Note: the PDK is modified. The flow below ran on ASAP7 with modified .lib files, in which the cells' delays, pin capacitances and power were randomly rescaled. The results are therefore not those of the original ASAP7. The other PDK files (.lef, .gds, wire RC) are unchanged.

### config.mk
export PLATFORM = asap7
export DESIGN_NAME = issue_select
export DESIGN_NICKNAME = d
export VERILOG_FILES = /design/src/rtl/issue_select.sv
export SDC_FILE = /design/constraint.sdc
export NUM_CORES = 1
export LEC_CHECK = 0
export ABC_AREA = 1
export BC_NLDM_LIB_FILES = /design/modified/asap7sc7p5t_AO_RVT_FF_nldm_211120.lib /design/modified/asap7sc7p5t_INVBUF_RVT_FF_nldm_220122.lib /design/modified/asap7sc7p5t_OA_RVT_FF_nldm_211120.lib /design/modified/asap7sc7p5t_SIMPLE_RVT_FF_nldm_211120.lib /design/modified/asap7sc7p5t_SEQ_RVT_FF_nldm_220123.lib
export BUFFER_PORTS_ARGS = -buffer_cell BUFx4_ASAP7_75t_R
export CAP_MARGIN = 20
export CORE_UTILIZATION = 56
export CORNER = BC
export DETAILED_ROUTE_END_ITERATION = 7
export HOLD_SLACK_MARGIN = 10.0
export PLACE_DENSITY = 0.81
export SYNTH_ARGS = -nofsm -noshare
export SYNTH_HDL_FRONTEND = slang
export SYNTH_SLANG_ARGS = --single-unit
### constraint.sdc
# times in ps, capacitances in fF
create_clock -name clk -period 1110 [get_ports clk]
set_input_delay 222 -clock clk [delete_from_list [all_inputs] [get_ports clk]]
set_output_delay 222 -clock clk [all_outputs]
set_load 1 [all_outputs]
### src/rtl/issue_select.sv
// issue_select: oldest-first dual issue from the 8-slot issue queue with register-ready scoreboard.
// Optional ISSUE_SEL_BYPASS_EN: same-cycle writeback wakeup bypass.
module issue_select #(
    parameter int ENTRY_W  = 32,
    parameter int NUM_PREG = 64
) (
    input  logic                 clk,
    input  logic                 rst_n,
    input  logic                 flush,
    input  logic [8*ENTRY_W-1:0] iq_data,
    input  logic [7:0]           iq_vld,
    output logic                 pop0,
    output logic [2:0]           pop_key0,
    output logic                 pop1,
    output logic [2:0]           pop_key1,
    input  logic [1:0]           disp_vld,
    input  logic [11:0]          disp_dst,
    input  logic [1:0]           wb_vld,
    input  logic [11:0]          wb_tag,
    input  logic                 ex_stall,
    output logic [1:0]           ex_vld,
    output logic [ENTRY_W-1:0]   ex_data0,
    output logic [ENTRY_W-1:0]   ex_data1
);
    logic [NUM_PREG-1:0] rdy_q, rdy_d, wb_set, disp_clr, rdy_eff;
    logic [7:0]          prev_vld_q, is_new, ready, sel0, sel1, rem;
    logic [7:0]          older_q [8];
    logic [7:0]          older_d [8];
    logic [ENTRY_W-1:0]  ent [8];
    logic [2:0]          k0, k1;
    logic                go;
    logic [1:0]          ex_vld_q;
    logic [ENTRY_W-1:0]  ex_d0_q, ex_d1_q;

    always_comb begin
        wb_set   = '0;
        disp_clr = '0;
        for (int k = 0; k < 2; k++) begin
            if (wb_vld[k]) wb_set[wb_tag[k*6 +: 6]] = 1'b1;
            if (disp_vld[k]) disp_clr[disp_dst[k*6 +: 6]] = 1'b1;
        end
        rdy_d = (rdy_q | wb_set) & ~disp_clr;
    end

`ifdef ISSUE_SEL_BYPASS_EN
    assign rdy_eff = rdy_q | wb_set;
`else
    assign rdy_eff = rdy_q;
`endif

    // Selection uses the post-allocation age matrix so fresh slots can issue in their first cycle.
    always_comb begin
        is_new = iq_vld & ~prev_vld_q;
        for (int i = 0; i < 8; i++) begin
            ent[i]   = iq_data[i*ENTRY_W +: ENTRY_W];
            ready[i] = iq_vld[i] & (!ent[i][18] | rdy_eff[ent[i][11:6]])
                                 & (!ent[i][19] | rdy_eff[ent[i][17:12]]);
            for (int j = 0; j < 8; j++)
                older_d[i][j] = is_new[i] ? (is_new[j] && j > i)
                              : is_new[j] ? iq_vld[i] : older_q[i][j];
        end
    end

    always_comb begin
        sel0 = ready;
        for (int i = 0; i < 8; i++)
            for (int j = 0; j < 8; j++)
                if (ready[j] && older_d[j][i]) sel0[i] = 1'b0;
        k0 = '0;
        for (int i = 7; i >= 0; i--)
            if (sel0[i]) k0 = 3'(i);
        rem     = ready;
        rem[k0] = 1'b0;
        sel1    = rem;
        for (int i = 0; i < 8; i++)
            for (int j = 0; j < 8; j++)
                if (rem[j] && older_d[j][i]) sel1[i] = 1'b0;
        k1 = '0;
        for (int i = 7; i >= 0; i--)
            if (sel1[i]) k1 = 3'(i);
        go       = rst_n && !flush && !ex_stall;
        pop0     = go && |sel0;
        pop1     = pop0 && |sel1;
        pop_key0 = pop0 ? k0 : 3'd0;
        pop_key1 = pop1 ? k1 : 3'd0;
    end

    always_ff @(posedge clk) begin
        if (!rst_n || flush) begin
            rdy_q      <= '1;
            prev_vld_q <= '0;
            ex_vld_q   <= '0;
            ex_d0_q    <= '0;
            ex_d1_q    <= '0;
            for (int i = 0; i < 8; i++) older_q[i] <= '0;
        end else begin
            rdy_q      <= rdy_d;
            prev_vld_q <= iq_vld;
            older_q    <= older_d;
            if (!ex_stall) begin
                ex_vld_q <= {pop1, pop0};
                ex_d0_q  <= pop0 ? ent[k0] : '0;
                ex_d1_q  <= pop1 ? ent[k1] : '0;
            end
        end
    end

    assign ex_vld   = ex_vld_q;
    assign ex_data0 = ex_d0_q;
    assign ex_data1 = ex_d1_q;
endmodule
### asap7_excerpts/config.mk
# From asap7/config.mk (excerpt)
# The design's config.mk overrides what is set with ?=.
export DONT_USE_CELLS          = *x1p*_ASAP7* *xp*_ASAP7*
export DONT_USE_CELLS          += SDF* ICG*
export PLACE_DENSITY ?= 0.60
export MIN_ROUTING_LAYER       ?= M2
export MIN_CLK_ROUTING_LAYER   ?= M4
export MAX_ROUTING_LAYER       ?= M7
### asap7_excerpts/tech.lef
# From asap7/lef/asap7_tech_1x_201209.lef (excerpt)
LAYER M1
  TYPE ROUTING ;
  DIRECTION VERTICAL ;
  PITCH 0.036 ;
  WIDTH 0.018 ;
END M1
LAYER M2
  TYPE ROUTING ;
  DIRECTION HORIZONTAL ;
  WIDTH 0.018 ;
  PITCH 0.045 0.036 ;
END M2
LAYER M3
  TYPE ROUTING ;
  DIRECTION VERTICAL ;
  PITCH 0.036 ;
  WIDTH 0.018 ;
END M3
LAYER M4
  TYPE ROUTING ;
  DIRECTION HORIZONTAL ;
  PITCH 0.048 ;
  WIDTH 0.024 ;
END M4
LAYER M5
  TYPE ROUTING ;
  DIRECTION VERTICAL ;
  PITCH 0.048 ;
  WIDTH 0.024 ;
END M5
LAYER M6
  TYPE ROUTING ;
  DIRECTION HORIZONTAL ;
  PITCH 0.064 ;
  WIDTH 0.032 ;
END M6
LAYER M7
  TYPE ROUTING ;
  DIRECTION VERTICAL ;
  PITCH 0.064 ;
  WIDTH 0.032 ;
  TYPE ROUTING ;
  DIRECTION VERTICAL ;
END M7
# From asap7/lef/asap7sc7p5t_28_R_1x_220121a.lef (excerpt)
SITE asap7sc7p5t
  CLASS CORE ;
  SIZE 0.054 BY 0.270 ;
END asap7sc7p5t
### asap7_excerpts/setRC.tcl
# From asap7/setRC.tcl (excerpt)
# kohm/um and fF/um, for estimates until the routed wires are extracted.
set_layer_rc -layer M2 -resistance 4.62311E-02 -capacitance 1.84542E-01
set_layer_rc -layer M3 -resistance 3.63251E-02 -capacitance 1.53955E-01
set_layer_rc -layer M4 -resistance 2.03083E-02 -capacitance 1.89434E-01
set_layer_rc -layer M5 -resistance 1.93005E-02 -capacitance 1.71593E-01
set_layer_rc -layer M6 -resistance 1.18619E-02 -capacitance 1.76146E-01
set_layer_rc -layer M7 -resistance 1.25311E-02 -capacitance 1.47030E-01
set_wire_rc -signal -resistance 3.23151E-02 -capacitance 1.73323E-01
set_wire_rc -clock -resistance 5.13971E-02 -capacitance 1.44549E-01
### asap7_excerpts/modified/cells.lib
/* modified .lib: these are not the original PDK's values */
/* Excerpt of the modified library that the flow read. It holds, for a selection of cell families,
   the type with the most instances after synthesis of the first run. It also covers part of the
   worst setup path after synthesis of the first run. Some of that path's arcs have their delay
   table, with only the index points near the path's slews and loads. Where several tables fit an
   arc's edges, the slowest sets its delay; tables that set no delay on this path are left out. The
   other tables are samples, cut to their first index points. Units and nominal conditions, the same
   in each file, are given once. Everything else is left out. */
/* /design/modified/asap7sc7p5t_AO_RVT_FF_nldm_211120.lib (modified) */
library (asap7sc7p5t_AO_RVT_FF_nldm_211120) {
  delay_model : table_lookup;
  capacitive_load_unit (1,ff);
  leakage_power_unit : "1pW";
  time_unit : "1ps";
  voltage_unit : "1V";
  nom_voltage : 0.77;
  lu_table_template (delay_template_7x7_x1) {
    variable_1 : input_net_transition;
    variable_2 : total_output_net_capacitance;
  }
  power_lut_template (power_template_7x7_x1) {
    variable_1 : input_transition_time;
    variable_2 : total_output_net_capacitance;
  }
  cell (AO21x1_ASAP7_75t_R) {
    area : 0.08748;
    leakage_power () {
      value : 78.7345;
    }
    pin (Y) {
      direction : output;
      function : "(A1 * A2) + (B)";
      max_capacitance : 46.08;
      timing () {
        related_pin : "A1";
        timing_sense : positive_unate;
        timing_type : combinational;
        cell_fall (delay_template_7x7_x1) {
          index_1 ("10, 20");
          index_2 ("0.72, 1.44");
          values ( \
            "15.9071, 18.1116", \
            "18.8122, 21.0348" \
          );
        }
      }
      internal_power () {
        related_pin : "B";
        when : "(!A1 * !A2)";
        rise_power (power_template_7x7_x1) {
          index_1 ("5, 10, 20");
          index_2 ("0.72, 1.44, 2.88");
          values ( \
            "0.120826, 0.12651, 0.13144", \
            "0.115025, 0.119702, 0.124804", \
            "0.111628, 0.115867, 0.121256" \
          );
        }
      }
    }
    pin (A1) {
      direction : input;
      capacitance : 0.830811;
    }
    pin (A2) {
      direction : input;
      capacitance : 0.849792;
    }
    pin (B) {
      direction : input;
      capacitance : 0.85018;
    }
  }
}
/* /design/modified/asap7sc7p5t_INVBUF_RVT_FF_nldm_220122.lib (modified) */
library (asap7sc7p5t_INVBUF_RVT_FF_nldm_211120) {
  lu_table_template (delay_template_7x7_x1) {
    variable_1 : input_net_transition;
    variable_2 : total_output_net_capacitance;
  }
  cell (BUFx2_ASAP7_75t_R) {
    area : 0.0729;
    leakage_power () {
      value : 48.708;
    }
    pin (Y) {
      direction : output;
      function : "A";
      max_capacitance : 92.16;
    }
    pin (A) {
      direction : input;
      capacitance : 0.703991;
    }
  }
  cell (BUFx4f_ASAP7_75t_R) {
    area : 0.11664;
    pin (Y) {
      direction : output;
      function : "A";
      max_capacitance : 184.32;
      timing () {
        related_pin : "A";
        timing_sense : positive_unate;
        timing_type : combinational;
        cell_fall (delay_template_7x7_x1) {
          index_1 ("10, 20, 40");
          index_2 ("5.76, 11.52, 23.04, 46.08");
          values ( \
            "29.2212, 35.8145, 48.0191, 71.7532", \
            "34.5002, 41.1197, 53.253, 77.0457", \
            "42.7427, 49.5602, 61.9493, 85.6902" \
          );
        }
      }
    }
    pin (A) {
      direction : input;
      capacitance : 1.32974;
    }
  }
  cell (INVx1_ASAP7_75t_R) {
    area : 0.04374;
    leakage_power () {
      value : 37.8348;
    }
    pin (Y) {
      direction : output;
      function : "!A";
      max_capacitance : 46.08;
    }
    pin (A) {
      direction : input;
      capacitance : 0.758925;
    }
  }
  cell (INVx2_ASAP7_75t_R) {
    area : 0.05832;
    pin (Y) {
      direction : output;
      function : "!A";
      max_capacitance : 92.16;
      timing () {
        related_pin : "A";
        timing_sense : negative_unate;
        timing_type : combinational;
        cell_rise (delay_template_7x7_x1) {
          index_1 ("5, 10, 20");
          index_2 ("1.44, 2.88");
          values ( \
            "6.50524, 9.09071", \
            "8.34901, 11.3439", \
            "10.9844, 14.9797" \
          );
        }
      }
    }
    pin (A) {
      direction : input;
      capacitance : 1.4657;
    }
  }
}
/* /design/modified/asap7sc7p5t_OA_RVT_FF_nldm_211120.lib (modified) */
library (asap7sc7p5t_OA_RVT_FF_nldm_211120) {
  lu_table_template (delay_template_7x7_x1) {
    variable_1 : input_net_transition;
    variable_2 : total_output_net_capacitance;
  }
  cell (OA21x2_ASAP7_75t_R) {
    area : 0.10206;
    leakage_power () {
      value : 132.6;
    }
    pin (Y) {
      direction : output;
      function : "(A1 * B) + (A2 * B)";
      max_capacitance : 92.16;
    }
    pin (A1) {
      direction : input;
      capacitance : 0.593623;
    }
    pin (A2) {
      direction : input;
      capacitance : 0.62255;
    }
    pin (B) {
      direction : input;
      capacitance : 0.610868;
    }
  }
  cell (OAI21x1_ASAP7_75t_R) {
    area : 0.11664;
    pin (Y) {
      direction : output;
      function : "(!A1 * !A2) + (!B)";
      max_capacitance : 46.08;
      timing () {
        related_pin : "B";
        timing_sense : negative_unate;
        timing_type : combinational;
        when : "(!A1 * A2)";
        cell_rise (delay_template_7x7_x1) {
          index_1 ("5, 10, 20");
          index_2 ("0.72, 1.44");
          values ( \
            "7.94693, 9.7577", \
            "10.1558, 12.4564", \
            "13.2162, 16.3454" \
          );
        }
      }
    }
    pin (A1) {
      direction : input;
      capacitance : 1.18964;
    }
    pin (A2) {
      direction : input;
      capacitance : 1.03576;
    }
    pin (B) {
      direction : input;
      capacitance : 1.32373;
    }
  }
}
/* /design/modified/asap7sc7p5t_SIMPLE_RVT_FF_nldm_211120.lib (modified) */
library (asap7sc7p5t_SIMPLE_RVT_FF_nldm_250407) {
  lu_table_template (delay_template_7x7) {
    variable_1 : input_net_transition;
    variable_2 : total_output_net_capacitance;
  }
  power_lut_template (power_template_7x7) {
    variable_1 : input_transition_time;
    variable_2 : total_output_net_capacitance;
  }
  cell (AND2x2_ASAP7_75t_R) {
    area : 0.08748;
    pin (Y) {
      direction : output;
      function : "(A * B)";
      max_capacitance : 92.16;
      timing () {
        related_pin : "A";
        timing_sense : positive_unate;
        timing_type : combinational;
        cell_fall (delay_template_7x7) {
          index_1 ("20, 40");
          index_2 ("1.44, 2.88, 5.76");
          values ( \
            "25.3641, 28.2536, 33.1738", \
            "32.1044, 35.1214, 40.1487" \
          );
        }
      }
    }
    pin (A) {
      direction : input;
      capacitance : 0.576838;
    }
    pin (B) {
      direction : input;
      capacitance : 0.588551;
    }
  }
  cell (AND3x1_ASAP7_75t_R) {
    area : 0.08748;
    cell_leakage_power : 72.2202;
    leakage_power () {
      value : 72.2202;
    }
    pin (Y) {
      direction : output;
      function : "(A * B * C)";
      max_capacitance : 46.08;
    }
    pin (A) {
      direction : input;
      capacitance : 0.666388;
    }
    pin (B) {
      direction : input;
      capacitance : 0.624696;
    }
    pin (C) {
      direction : input;
      capacitance : 0.658325;
    }
  }
  cell (NAND2x1_ASAP7_75t_R) {
    area : 0.08748;
    cell_leakage_power : 54.7671;
    leakage_power () {
      value : 54.7671;
    }
    pin (Y) {
      direction : output;
      function : "(!A) + (!B)";
      max_capacitance : 46.08;
      timing () {
        related_pin : "B";
        timing_sense : negative_unate;
        timing_type : combinational;
        cell_rise (delay_template_7x7) {
          index_1 ("10, 20, 40");
          index_2 ("0.72, 1.44, 2.88, 5.76");
          values ( \
            "12.4862, 15.8662, 22.2243, 34.6072", \
            "16.0739, 20.544, 27.6237, 40.0294", \
            "21.3275, 27.184, 36.4782, 51.0184" \
          );
        }
      }
    }
    pin (A) {
      direction : input;
      capacitance : 1.41346;
    }
    pin (B) {
      direction : input;
      capacitance : 1.41552;
    }
  }
  cell (NOR2x1_ASAP7_75t_R) {
    area : 0.08748;
    cell_leakage_power : 45.8729;
    leakage_power () {
      value : 45.8729;
    }
    pin (Y) {
      direction : output;
      function : "(!A * !B)";
      max_capacitance : 46.08;
      internal_power () {
        related_pin : "B";
        rise_power (power_template_7x7) {
          index_1 ("5, 10");
          index_2 ("0.72, 1.44, 2.88");
          values ( \
            "0.617744, 0.63202, 0.643502", \
            "0.601871, 0.61371, 0.629312" \
          );
        }
      }
    }
    pin (A) {
      direction : input;
      capacitance : 1.18749;
    }
    pin (B) {
      direction : input;
      capacitance : 1.20357;
    }
  }
  cell (NOR2x2_ASAP7_75t_R) {
    area : 0.1458;
    pin (Y) {
      direction : output;
      function : "(!A * !B)";
      max_capacitance : 92.16;
      timing () {
        related_pin : "A";
        timing_sense : negative_unate;
        timing_type : combinational;
        cell_fall (delay_template_7x7) {
          index_1 ("20, 40, 80");
          index_2 ("2.88, 5.76, 11.52");
          values ( \
            "13.8012, 17.9012, 25.1702", \
            "17.817, 23.1368, 31.79", \
            "23.1628, 30.163, 41.5108" \
          );
        }
      }
    }
    pin (A) {
      direction : input;
      capacitance : 2.29806;
    }
    pin (B) {
      direction : input;
      capacitance : 2.42697;
    }
  }
  cell (OR2x2_ASAP7_75t_R) {
    area : 0.08748;
    cell_leakage_power : 123.887;
    leakage_power () {
      value : 123.887;
    }
    pin (Y) {
      direction : output;
      function : "(A) + (B)";
      max_capacitance : 92.16;
      timing () {
        related_pin : "A";
        timing_sense : positive_unate;
        timing_type : combinational;
        cell_rise (delay_template_7x7) {
          index_1 ("5, 10");
          index_2 ("1.44, 2.88, 5.76");
          values ( \
            "16.2834, 18.9685, 23.7019", \
            "18.0626, 20.7407, 25.4829" \
          );
        }
      }
    }
    pin (A) {
      direction : input;
      capacitance : 0.637272;
    }
    pin (B) {
      direction : input;
      capacitance : 0.634967;
    }
  }
}
/* /design/modified/asap7sc7p5t_SEQ_RVT_FF_nldm_220123.lib (modified) */
library (asap7sc7p5t_SEQ_RVT_FF_nldm_220123) {
  lu_table_template (delay_template_7x7) {
    variable_1 : input_net_transition;
    variable_2 : total_output_net_capacitance;
  }
  power_lut_template (passive_power_template_7x1) {
    variable_1 : input_transition_time;
  }
  cell (DFFHQNx1_ASAP7_75t_R) {
    area : 0.2916;
    leakage_power () {
      value : 85.8979;
    }
    pin (QN) {
      direction : output;
      function : "IQN";
      max_capacitance : 46.08;
      timing () {
        related_pin : "CLK";
        timing_sense : non_unate;
        timing_type : rising_edge;
        cell_rise (delay_template_7x7) {
          index_1 ("5, 10, 20");
          index_2 ("0.72, 1.44, 2.88");
          values ( \
            "33.0798, 36.3445, 41.6822", \
            "34.6212, 37.8469, 43.1908", \
            "37.1339, 40.4005, 45.7373" \
          );
        }
      }
    }
    pin (CLK) {
      direction : input;
      capacitance : 0.490689;
      internal_power () {
        when : "(!D * !QN)";
        fall_power (passive_power_template_7x1) {
          index_1 ("5, 10");
          values ( \
            "0.839429, 0.832653" \
          );
        }
      }
    }
    pin (D) {
      direction : input;
      capacitance : 0.584069;
    }
    ff (IQN,IQNN) {
      clocked_on : "CLK";
      next_state : "!D";
    }
  }
}
# results with the modified .lib
== The excerpt's cells in the synthesized netlist of the first run ==
{| class="wikitable"
|+ Instances and area
! cell type !! number !! total area (µm²)
|-
| NOR2x1 || 849 || 74.271
|-
| AO21x1 || 829 || 72.521
|-
| INVx1 || 612 || 26.769
|-
| BUFx2 || 266 || 19.391
|-
| DFFHQNx1 || 202 || 58.903
|-
| NAND2x1 || 127 || 11.110
|-
| OA21x2 || 119 || 12.145
|-
| OAI21x1 || 96 || 11.197
|-
| AND3x1 || 86 || 7.523
|-
| AND2x2 || 70 || 6.124
|-
| OR2x2 || 40 || 3.499
|-
| INVx2 || 40 || 2.333
|-
| BUFx4f || 36 || 4.199
|-
| NOR2x2 || 14 || 2.041
|-
| other types (25) || 1,396 || 181.244
|-
| all cells || 4,782 || 493.271
|}

== Worst setup path after synthesis of the first run, arc by arc ==
Ideal clock, no wire load.

* Path type: in2out
* Arrival at the input port: 222.0 ps

{| class="wikitable"
|+ Arcs
! cell type !! arc !! edges !! input slew (ps) !! fanout !! load capacitance (fF) !! cell delay (ps)
|-
| BUFx3 || A to Y || rise to rise || 0.0 || 9 || 8.76 || 30.5
|-
| INVx3 || A to Y || rise to fall || 35.8 || 8 || 8.09 || 22.4
|-
| BUFx4f || A to Y || fall to fall || 28.1 || 10 || 14.14 || 47.3
|-
| AOI21x1 || B to Y || fall to rise || 37.2 || 1 || 1.46 || 17.5
|-
| AOI21x1 || A2 to Y || rise to fall || 21.2 || 1 || 1.32 || 10.0
|-
| OAI21x1 || B to Y || fall to rise || 19.0 || 1 || 0.56 || 12.2
|-
| AO22x1 || A1 to Y || rise to rise || 23.5 || 1 || 1.46 || 21.9
|-
| AOI21x1 || A2 to Y || rise to fall || 13.5 || 1 || 0.82 || 7.7
|-
| AO21x1 || A1 to Y || fall to fall || 14.6 || 1 || 1.20 || 18.7
|-
| NOR2x1 || B to Y || fall to rise || 9.6 || 2 || 3.69 || 16.1
|-
| NOR2x2 || A to Y || rise to fall || 26.5 || 7 || 7.05 || 21.3
|-
| AND2x2 || A to Y || fall to fall || 26.8 || 1 || 0.76 || 26.3
|-
| [7 not listed] || n/a || n/a || n/a || n/a || n/a || n/a
|-
| NOR2x2 || A to Y || fall to rise || 37.7 || 5 || 6.22 || 21.1
|-
| INVx2 || A to Y || rise to fall || 27.5 || 3 || 2.58 || 13.6
|-
| NAND2x1 || B to Y || fall to rise || 16.6 || 1 || 1.81 || 20.7
|-
| NAND3x1 || B to Y || rise to fall || 31.4 || 1 || 2.30 || 22.1
|-
| NOR2x2 || A to Y || fall to rise || 30.9 || 9 || 10.28 || 25.9
|-
| NOR2x2 || A to Y || rise to fall || 37.9 || 2 || 4.23 || 19.8
|-
| NAND2x2 || B to Y || fall to rise || 22.7 || 2 || 3.19 || 22.4
|-
| NOR2x2 || B to Y || rise to fall || 29.5 || 2 || 3.09 || 14.2
|-
| INVx2 || A to Y || fall to rise || 16.0 || 2 || 2.33 || 12.2
|-
| BUFx6f || A to Y || rise to rise || 14.6 || 10 || 14.34 || 34.8
|-
| BUFx4f || A to Y || rise to rise || 31.3 || 10 || 13.98 || 46.7
|-
| NOR2x1 || B to Y || rise to fall || 42.7 || 1 || 1.00 || 13.4
|}

* Arrival time: 917.2 ps
* Required time: 888.0 ps
* Setup slack: -29.2 ps

# results with the modified .lib
==> results of run 1 <==
[metrics by stage]
step                      TNS, ps  instances  hold WS, ps
after floorplan             -3.06       4782         44.5
after global placement      -43.1       5231         48.8
after detailed placement    -84.7       5231         49.4
after CTS                       0       5268         50.4
after global routing        -13.3       5316         53.5
final                           0       5316         50.9
[cell families after synthesis]
logic type	Yosys count
and+or+nand+nor	1463
buffers and inverters	1142
AOI/OAI and AO/OA	1975
DFF	202
[path summary, 6_finish.rpt]
| check | start | to | slack [ps] | cells after the start |
|---|---|---|---|---|
| setup / recovery | rdy_eff[36] | pop_key1[2] | 9 | 28 |
| hold / removal | older_q[42] | older_q[42] | 51 | 2 |
| setup reg to reg | rdy_eff[36] | ex_data1[3] | 130 | 31 |
| hold reg to reg | older_q[42] | older_q[42] | 51 | 2 |
[worst max-delay path, delay by kind of cell (launching register included)]
family,cells,cell delay (ps)
buffers and inverters,8,232
AND/OR/NAND/NOR,16,320
flip-flops,1,90
AO/OA/AOI/OAI,4,98
[routing by layer]
| layer | global-route usage, % | part of all wire [%] | routed length (um) |
|---|---|---|---|
| M2 | 40.9 | 27 | 4760 |
| M4 | 10.8 | 21 | 3720 |
| M6 | 0.0557 | 0.34 | 60 |
| M5 | 8.30 | 7.1 | 1270 |
| M3 | 39.0 | 45 | 8030 |
| M7 | 0.0721 | 0.095 | 17 |
[state kept, by name, summed over array words and instances (netlist names)]
register    count
older_q        64
rdy_eff        64
ex_data0       32
ex_data1       32
prev_vld_q      8
ex_vld          2
[cell usage after synthesis, types with 86 or more instances]
cell type	number	share of area, %
AND3x1	86	1.5
AO21x1	829	15
AOI21x1	640	15
AOI22x1	113	3.3
BUFx2	266	3.9
BUFx3	116	2.1
DFFHQNx1	202	12
INVx1	612	5.4
NAND2x1	127	2.3
NOR2x1	849	15
NOR3x1	243	7.9
OA21x2	119	2.5
OAI21x1	96	2.3
[area by class of cell]
class / count / area share [%]
timing repair buffer: 710 / 15.3
timing repair inverter: 2 / 0.0317
clock buffer: 15 / 0.711
clock inverter: 4 / 0.108
tap: 273 / 1.44
inverter: 672 / 5.91
sequential: 202 / 10.7
multi-input combinational: 3438 / 65.8
[what timing repair did]
| action | 4_1_cts | 5_1_grt |
|---|---|---|
| setup buffers | 4 | 19 |
| endpoints found under the setup margin | 4 | 4 |
| cloned | 14 | 30 |
| pin swaps | 2 | 48 |
| gates resized for setup | 85 | 236 |
[where the power goes]
| part | leakage [nW] | internal [mW] | switching, mW |
|---|---|---|---|
| registers | 17.5 | 0.324 | 0.00652 |
| clock network | 2.55 | 0.104 | 0.111 |
| logic | 254 | 0.425 | 0.689 |
| total | 274 | 0.853 | 0.806 |
==> out/summary.txt, run 1 <==
Seq cells post-synth: 202
Hold Crit Class: reg -> reg
Die height: 31.7 um
Clock slew seen by the registers of the worst setup and hold paths: 24 ps
Main synth FF type: DFFHQNx1
GPL Wtd Cong: 0.687
Period utilization: 99.2%
Area occupied by multi-input gates: 363 um2
Outcome: finished, final reports clean
Worst VDD drop: 0.00240 V
Maximum clock frequency: 0.908 GHz
Kind of critical path: reg -> out
Congestion Overflow GR: 0
Setup crit start kind: flop
CTS tree: built
CP peak stage delay: 90 ps
Critical Path AT: 879 ps
# clock sinks: 202
Fin. max-slew vios: 0
Hpwl dp: 12700 um
Fillers: 4425
DP Area: 529 um2
Max-cap violations: 0
First-pass GRT wire length: 24700 um
Async set-reset flop share out of synthesis: 0%
Hold buffer count at CTS: 0
Area Growth Syn to Fin: 11.9%
Worst EP required: 888 ps
Share of post-route cells with drive strength above 1: 22.6%
Clock Skew: 12.9 ps
Simple-gate share of the synthesized area: 29.8%
Area share of fa/ha/maj cells after synthesis: 0%
Ys Warns: 1
Vias/cell: 8.84
Final Instance Area: 552 um2
Slew headroom: 14.7%
PD cells: 3010 nW/um2
Unique masters post-synth: 39
Final core utilization: 63.2%
# IOs: 370
Most frequent cells in the layout: 836 x NOR2x1, 820 x AO21x1, 640 x AOI21x1, 564 x INVx1, 343 x BUFx4
Register area: 58.9 um2
Compound-Gate Fraction of Synth Area: 43.7%
XOR/XNOR Fraction of Synth Area: 0%
Die area: 1000 um2
Core Box Area: 872 um2
Number of global-route vias before repair: 39916
H-tree depth: 1
Diode count: 0
Largest net degree at the start of global routing: 86
CTS Buffer Depth: 3
Pleak: 274 nW
Num CTS Buffers: 12
CP max-delay cell: DFFHQNx1
Main combinational cell family by area after synthesis: compound AO/OA/AOI/OAI gates
Overall power: 1.66 mW
Worst setup margin: 9.07 ps
Place WS: -18.8 ps
Final net count: 5334
WL/cell: 3.36 um
DRC violations left: 0
Post-Syn Area: 493 um2
Seq/Total Area, Yosys: 11.9%
Synthesized net count: 5078
Clk Tree Root Cell: BUFx8
Via count: 46969
Worst skew pair latency: 128 ps
Critical path's most frequent cell: NOR2x1
Fin crit period: 1101 ps
Actual slew at the worst max-slew pin: 273 ps
Starting DRT DRC Count: 1342
Crit-path max FO: 9
First-pass DRT Iterations: 6
Tot GR Track Use: 20.2%
Synth Instances: 4782
Final number of hold-violating endpoints: 0
Initial Utilization: 56.5%
Final setup violation count: 0
Buffers added on ports: 369
Crit path capture type: output port
Antenna Nets Post-Route: 0
Commonest non-fill, non-tap cell in the layout: NOR2x1
Final WL: 17800 um
Cell Rows: 109
Die W: 31.7 um
Syn Area/Cell: 0.103 um2
Power figures use the tool's default switching activity.
==> run 2, diff against run 1 <==
ABC_AREA = default   (was 1)
CORE_UTILIZATION = 55   (was 56)
PLACE_DENSITY = 0.8   (was 0.81)
clock period = 882 ps   (was 1110 ps; I/O delays follow)
# results with the modified .lib
==> run 2 against run 1 <==
Compared with the run above: routed wire length fell by 1.6%; sequential share of layout area up 0.42 points; combinational power grew 8%; critical path depth fell by 10; non-clock buffer count grew 464; utilization increased by 7.5 points; final area down 3.7%; die area fell by 13%; power rose by 13%; synthesized cell count fell by 17%; the run now ends with negative setup slack unresolved; clock-buffer cell count is 2 lower; area after synthesis shrank 15%.
==> out/summary.txt, run 2 <==
Outcome: complete, but fails checks
Failing checks: negative setup slack
Antenna Nets Post-Route: 0 (unchanged)
Worst setup path startpoint: iq_data[44]
First-pass DRT Iterations: 5 (-1)
Buffers added on ports: 369 (unchanged)
Largest net degree at the start of global routing: 88 (+2.3%)
Tot GR Track Use: 22.4% (+2.3 points)
Setup crit start kind: input pin
Period utilization: 122%
WL/cell: 3.52 um (+4.8%)
Share of post-route cells with drive strength above 1: 53.4% (+31 points)
CTS tree: built
Overall power: 1.87 mW (+13%)
Seq cells post-synth: 202 (unchanged)
M3 wire length: 7870 um (-1.9%)
Congestion Overflow GR: 0 (unchanged)
Hpwl dp: 12800 um (+0.92%)
Final WL: 17600 um (-1.6%)
GPL Wtd Cong: 0.741 (+7.9%)
Clock slew seen by the registers of the worst setup and hold paths: 23 ps (about the same)
Clk Tree Root Cell: BUFx8
Die W: 29.6 um (-6.5%)
Post-Syn Area: 419 um2 (-15%)
Final number of hold-violating endpoints: 0 (unchanged)
Hold slack: 50.1 ps (-0.724 ps)
DR WL M4: 3810 um (+2.3%)
Worst setup margin: -197 ps (-206 ps)
Final net count: 5032 (-5.7%)
CP top delay family: compound AO/OA/AOI/OAI gates
Die area: 877 um2 (-13%)
Async set-reset flop share out of synthesis: 0% (unchanged)
DRC violations left: 0 (unchanged)
Via count: 47273 (+0.65%)
Actual slew at the worst max-slew pin: 265 ps (-8.33 ps)
# clock sinks: 202 (unchanged)
Core Box Area: 751 um2 (-14%)
Hold Crit Class: reg -> reg
Worst EP required: 706 ps (-182 ps)
Post-synth top area share: 14.1% (-1.1 points)
Synth area leaders: DFFHQNx1 14%, OA211x2 14%, NAND2x1 10%
Count leader, synth: OA211x2
Final setup violation count: 40 (+40)
Crit-path max FO: 25 (+16)
Fin. max-slew vios: 0 (unchanged)
Ys Warns: 1 (unchanged)
Placed cells: 4874 (-6.8%)
Starting DRT DRC Count: 1735 (+29%)
PD cells: 3520 nW/um2 (+17%)
Hold buffer count at CTS: 0 (unchanged)
Unique masters post-synth: 42 (+7.7%)
Synth top cells by count: 492 x OA211x2, 489 x NAND2x1, 464 x AND2x2
Pleak: 337 nW (+23%)
Crit-path cells: BUFx10, BUFx6f, OA211x2, OA21x2, OA221x2, OR4x1, AND3x4, NAND3x1, AND4x1, NAND3x1, OA21x2, OR4x2, AO33x2, OR4x1, OA31x2, OA211x2, AND2x4, BUFx6f
Worst VDD drop: 0.00194 V (-19%)
Wl on M2: 4220 um (-11%)
CP max-delay cell: OA211x2
Largest area contributor in the netlist: DFFHQNx1
Initial Utilization: 55.8% (-0.72 points)
Critical Path AT: 903 ps (+24 ps)
Die height: 29.6 um (-6.5%)
Unrepaired setup endpoints after global routing: yes
Syn Area/Cell: 0.106 um2 (+2.3%)
Worst path buffer plus inverter count: 3 (-5)
Seq/Total Area, Yosys: 14.1% (+2.1 points)
Register-to-register setup slack: -129 ps (-259 ps)
# IOs: 370 (unchanged)
First-pass GRT wire length: 23800 um (-3.3%)
Clock Skew: 11.5 ps (-1.41 ps)
DR top layer: M7
Kind of critical path: in -> out
Cell Rows: 101 (-7.3%)
Synthesized net count: 4269 (-16%)
Slew headroom: 17.3% (+2.6 points)
Fin crit period: 1079 ps
Max-cap violations: 0 (unchanged)
Num CTS Buffers: 12 (unchanged)
Main synth FF type: DFFHQNx1
H-tree depth: 1 (unchanged)
Worst skew pair latency: 126 ps (about the same)
Area Growth Syn to Fin: 26.8%
Commonest non-fill, non-tap cell in the layout: BUFx3
R2R Path Start: rdy_eff[27]
Finished Layout Cells: 4993 (-6.1%)
CP peak stage delay: 65 ps (-24 ps)
Number of global-route vias before repair: 39077 (-2.1%)
CTS Buffer Depth: 3 (unchanged)
Diode count: 0 (unchanged)
Vias/cell: 9.47 (+7.2%)
Most frequent cells in the layout: 515 x BUFx3, 492 x OA211x2, 479 x NAND2x1, 427 x AND2x2, 399 x AO21x1
Hold Path Origin: ex_vld[1]
Maximum clock frequency: 0.927 GHz
Synth Instances: 3973 (-17%)
Crit path capture type: output port
## run 2: cell types whose count changed after synthesis, sizes merged, moves of 42 or more
cell / delta
AND2: +392
AO21: -429
AO222: +44
AOI21: -631
AOI22: -57
BUF: -42
INV: -383
NAND2: +360
NOR2: -663
NOR3: -236
OA21: +57
OA211: +491
OAI21: -60
OR3: +198
## run 2: where the power goes
| part | internal [mW] | total, mW | leakage, nW | switching (mW) |
|---|---|---|---|---|
| logic | 0.600 | 1.20 | 317 | 0.602 |
| clock network | 0.125 | 0.258 | 2.31 | 0.133 |
| registers | 0.409 | 0.413 | 17.5 | 0.00435 |
## run 2: per-stage QoR
stage | util, % | setup TNS [ps] | setup WS (ps) | instance area (um2)
global placement | 67.3 | -11081 | -241 | 505
floorplan | - | -5501 | -223 | 426
finish | 70.8 | -4865 | -197 | 532
detailed placement | 67.3 | -11357 | -245 | 505
CTS | 70.3 | -3445 | -171 | 528
global route | 70.8 | -4690 | -193 | 532
## run 2: final timing paths
| path | to | cells past startpoint |
|---|---|---|
| worst max-delay path | pop_key1[2] | 18 |
| worst max register to register | ex_data1[12] | 26 |
| worst min-delay path | ex_vld[1] | 2 |
| worst min register to register | ex_vld[1] | 2 |
## run 2: cell type report
class                      count  area [um2]
inverter                     289        13.1
timing repair buffer        1174         131
fill                        3546         219
clock buffer                  13        3.73
sequential                   202        59.0
multi-input combinational   3057         318
tap                          253        7.38
clock inverter                 5       0.321
## run 2: cell families (layout without fill, tap and decap cells)
family,after synthesis,in the layout,synth area share [%]
simple gates,1605,1605,34.3
compound gates,1449,1452,40.2
buf+inv,717,1481,11.4
flops,202,202,14.1
## run 2: worst register-to-register path: cells and delay by family, from the launching register on
family / cells / stage delay [ps]
buf+inv: 9 / 339
compound gates: 11 / 436
flops: 1 / 61
simple gates: 6 / 167
## run 2: metal layers
layer  vias up  global-route usage [%]
M1       15838                       -
M2       23567                    44.3
M3        6546                    43.7
M4        1226                    11.3
M5          90                    11.3
M6           6                       0
M7           -                  0.0385
## run 2: timing repair
item / CTS / global route
pin swaps: 101 / 42
setup endpoints to repair: 40 / 40
setup buffers: 47 / 21
endpoints found under the hold margin: 0 / 0
resized for setup: 241 / 50
cloned: 33 / 3
==> run 3, diff against run 2 <==
CAP_MARGIN = 40   (was 20)
CORE_UTILIZATION = 56   (was 55)
CTS_BUF_LIST = BUFx4_ASAP7_75t_R BUFx8_ASAP7_75t_R   (was default)
PLACE_DENSITY = 0.81   (was 0.8)
SLEW_MARGIN = 20   (was default)
# results with the modified .lib
==> run 3 against run 2 <==
Compared with the run above: the flow still finishes with violations (negative setup slack); first-iteration DRC count is 13% lower; cell count is essentially flat; power increased by 2.1%; sequential share of layout area about the same; worst setup slack improved by 0.81 ps; combinational power barely moved; sequential power barely moved; hold slack better by 0.14 ps; largest cell class unchanged; register-to-register slack gained 6 ps; highest routed layer unchanged; utilization is 0.38 points higher.
==> out/summary.txt, run 3 (synthesized netlist as in run 2, its figures left out) <==
Crit path capture type: output port
Share of post-route cells with drive strength above 1: 53.2% (-0.17 points)
Final number of hold-violating endpoints: 0 (unchanged)
First-pass GRT wire length: 24000 um (+0.50%)
Hpwl dp: 12700 um (-1.3%)
Register-to-register setup slack: -123 ps (+6 ps)
Starting DRT DRC Count: 1502 (-13%)
CTS tree: built
Die height: 29.4 um (-0.84%)
Diode count: 0 (unchanged)
Worst setup margin: -196 ps (+0.814 ps)
Hold buffer count at CTS: 0 (unchanged)
Fillers: 3374 (-4.9%)
Initial Utilization: 56.3% (+0.44 points)
R2R Path Start: rdy_eff[57]
Area occupied by multi-input gates: 317 um2 (-0.14%)
CTS Buffer Depth: 3 (unchanged)
Actual slew at the worst max-slew pin: 264 ps (-0.352 ps)
Worst setup path startpoint: iq_data[76]
Final WL: 17300 um (-1.4%)
Reg2reg path depth: 27 (+3.8%)
Pleak: 336 nW (-0.13%)
Hold slack: 50.3 ps (+0.135 ps)
H-tree depth: 1 (unchanged)
Maximum clock frequency: 0.927 GHz (about the same)
Failing checks: negative setup slack
Congestion Overflow GR: 0 (unchanged)
Slew headroom: 17.4% (+0.11 points)
Crit-path max FO: 8 (-68%)
Hold EP: ex_vld[1]
Period utilization: 122% (about the same)
Cell Rows: 101 (unchanged)
Number of global-route vias before repair: 39862 (+2.0%)
Worst skew pair latency: 127 ps (about the same)
Buffers added on ports: 369 (unchanged)
Place WS: -255 ps (-9.59 ps)
Antenna Nets Post-Route: 0 (unchanged)
Final setup violation count: 45 (+13%)
First-pass DRT Iterations: 5 (unchanged)
Critical Path AT: 902 ps (about the same)
Reg2Reg Capture Point: ex_data1[16]
Overall power: 1.91 mW (+2.1%)
Most frequent cells in the layout: 508 x BUFx3, 492 x OA211x2, 479 x NAND2x1, 418 x AND2x2, 400 x AO21x1
Vias/cell: 9.34 (-1.4%)
Largest net degree at the start of global routing: 71 (-19%)
# clock sinks: 202 (unchanged)
Commonest non-fill, non-tap cell in the layout: BUFx3
Die W: 29.4 um (-0.84%)
Register area: 59.0 um2 (about the same)
Final core utilization: 71.2% (+0.38 points)
Core Box Area: 745 um2 (-0.78%)
WL/cell: 3.47 um (-1.5%)
Worst EP required: 706 ps (about the same)
Max-cap violations: 0 (unchanged)
Area Growth Syn to Fin: 26.5%
Outcome: complete, but fails checks
Hold Path Origin: ex_vld[1]
Kind of critical path: in -> out
GPL Wtd Cong: 0.686 (-7.4%)
Unrepaired setup endpoints after global routing: yes
Num CTS Buffers: 22 (+10)
Hold path cells: 2 (unchanged)
Clock Skew: 8.21 ps (-3.26 ps)
Fin crit period: 1078 ps (-0.814 ps)
DRC violations left: 0 (unchanged)
Worst VDD drop: 0.00363 V (+87%)
Final net count: 5022 (-0.20%)
Via count: 46646 (-1.3%)
Hold Crit Class: reg -> reg
Fin. max-slew vios: 0 (unchanged)
Tot GR Track Use: 22.7% (+0.22 points)
Die area: 862 um2 (-1.7%)
Clk Tree Root Cell: BUFx8
Setup crit start kind: input pin
Clock slew seen by the registers of the worst setup and hold paths: 24 ps (about the same)
PD cells: 3610 nW/um2 (+2.4%)
# IOs: 370 (unchanged)
## run 3: what timing repair did
action	in CTS	in global routing
resized for setup	230	50
setup buffers	43	13
endpoints found under the setup margin	59	58
cloned	40	1
pin swaps	66	14
## run 3: worst max path at each step
stage / slack, ps / depth (start not counted) / to
2_1_floorplan: -223 / 22 / pop_key1[2]
3_3_place_gp: -246 / 22 / ex_data1[18]
3_5_place_dp: -255 / 22 / ex_data1[18]
4_1_cts: -182 / 21 / pop_key1[0]
5_1_grt: -205 / 20 / pop_key1[0]
6_report: -196 / 21 / pop_key1[0]
## run 3: routing by layer
layer | global-route usage [%] | vias up | wire length [um]
M1 | - | 15826 | -
M2 | 43.5 | 23449 | 4160
M3 | 44.8 | 6038 | 7840
M4 | 10.4 | 1261 | 3490
M5 | 12.5 | 58 | 1740
M6 | 0.0214 | 14 | 37
M7 | 0.738 | - | 53
## run 3: layout make-up
cell class,instances,area share [%]
multi-input cells,3055,59.8
repair buffers,1156,24.1
flip-flops and latches,202,11.1
inverters,289,2.45
well taps,253,1.39
clock buffers,30,0.949
clock inverters,10,0.135
## run 3: worst max-delay path: stages
cell and delay (ps):
BUFx6f 25, BUFx12f 35, NAND2x1 14, OA211x2 53, OA21x2 35, OA221x2 48
OR4x1 40, NAND3x1 45, OR3x1 22, OR4x1 20, BUFx3 28, NOR3x1 17
OR4x2 49, OA21x2 57, BUFx3 40, AO221x1 23, OA21x2 31, OA211x2 43
OA21x2 40, AND2x2 25, BUFx6f 22
## run 3: per-stage QoR
step	TNS, ps	area [um2]	cells
floorplan	-5501	426	3973
global placement	-12667	504	4866
detailed placement	-13178	504	4866
CTS	-3688	528	4989
global route	-5117	530	4995
finish	-4839	530	4995
## run 3: power breakdown
group | total (mW) | leakage, nW | switching [mW] | internal, mW
registers | 0.413 | 17.5 | 0.00447 | 0.408
logic | 1.20 | 316 | 0.598 | 0.603
clock network | 0.299 | 2.98 | 0.145 | 0.155
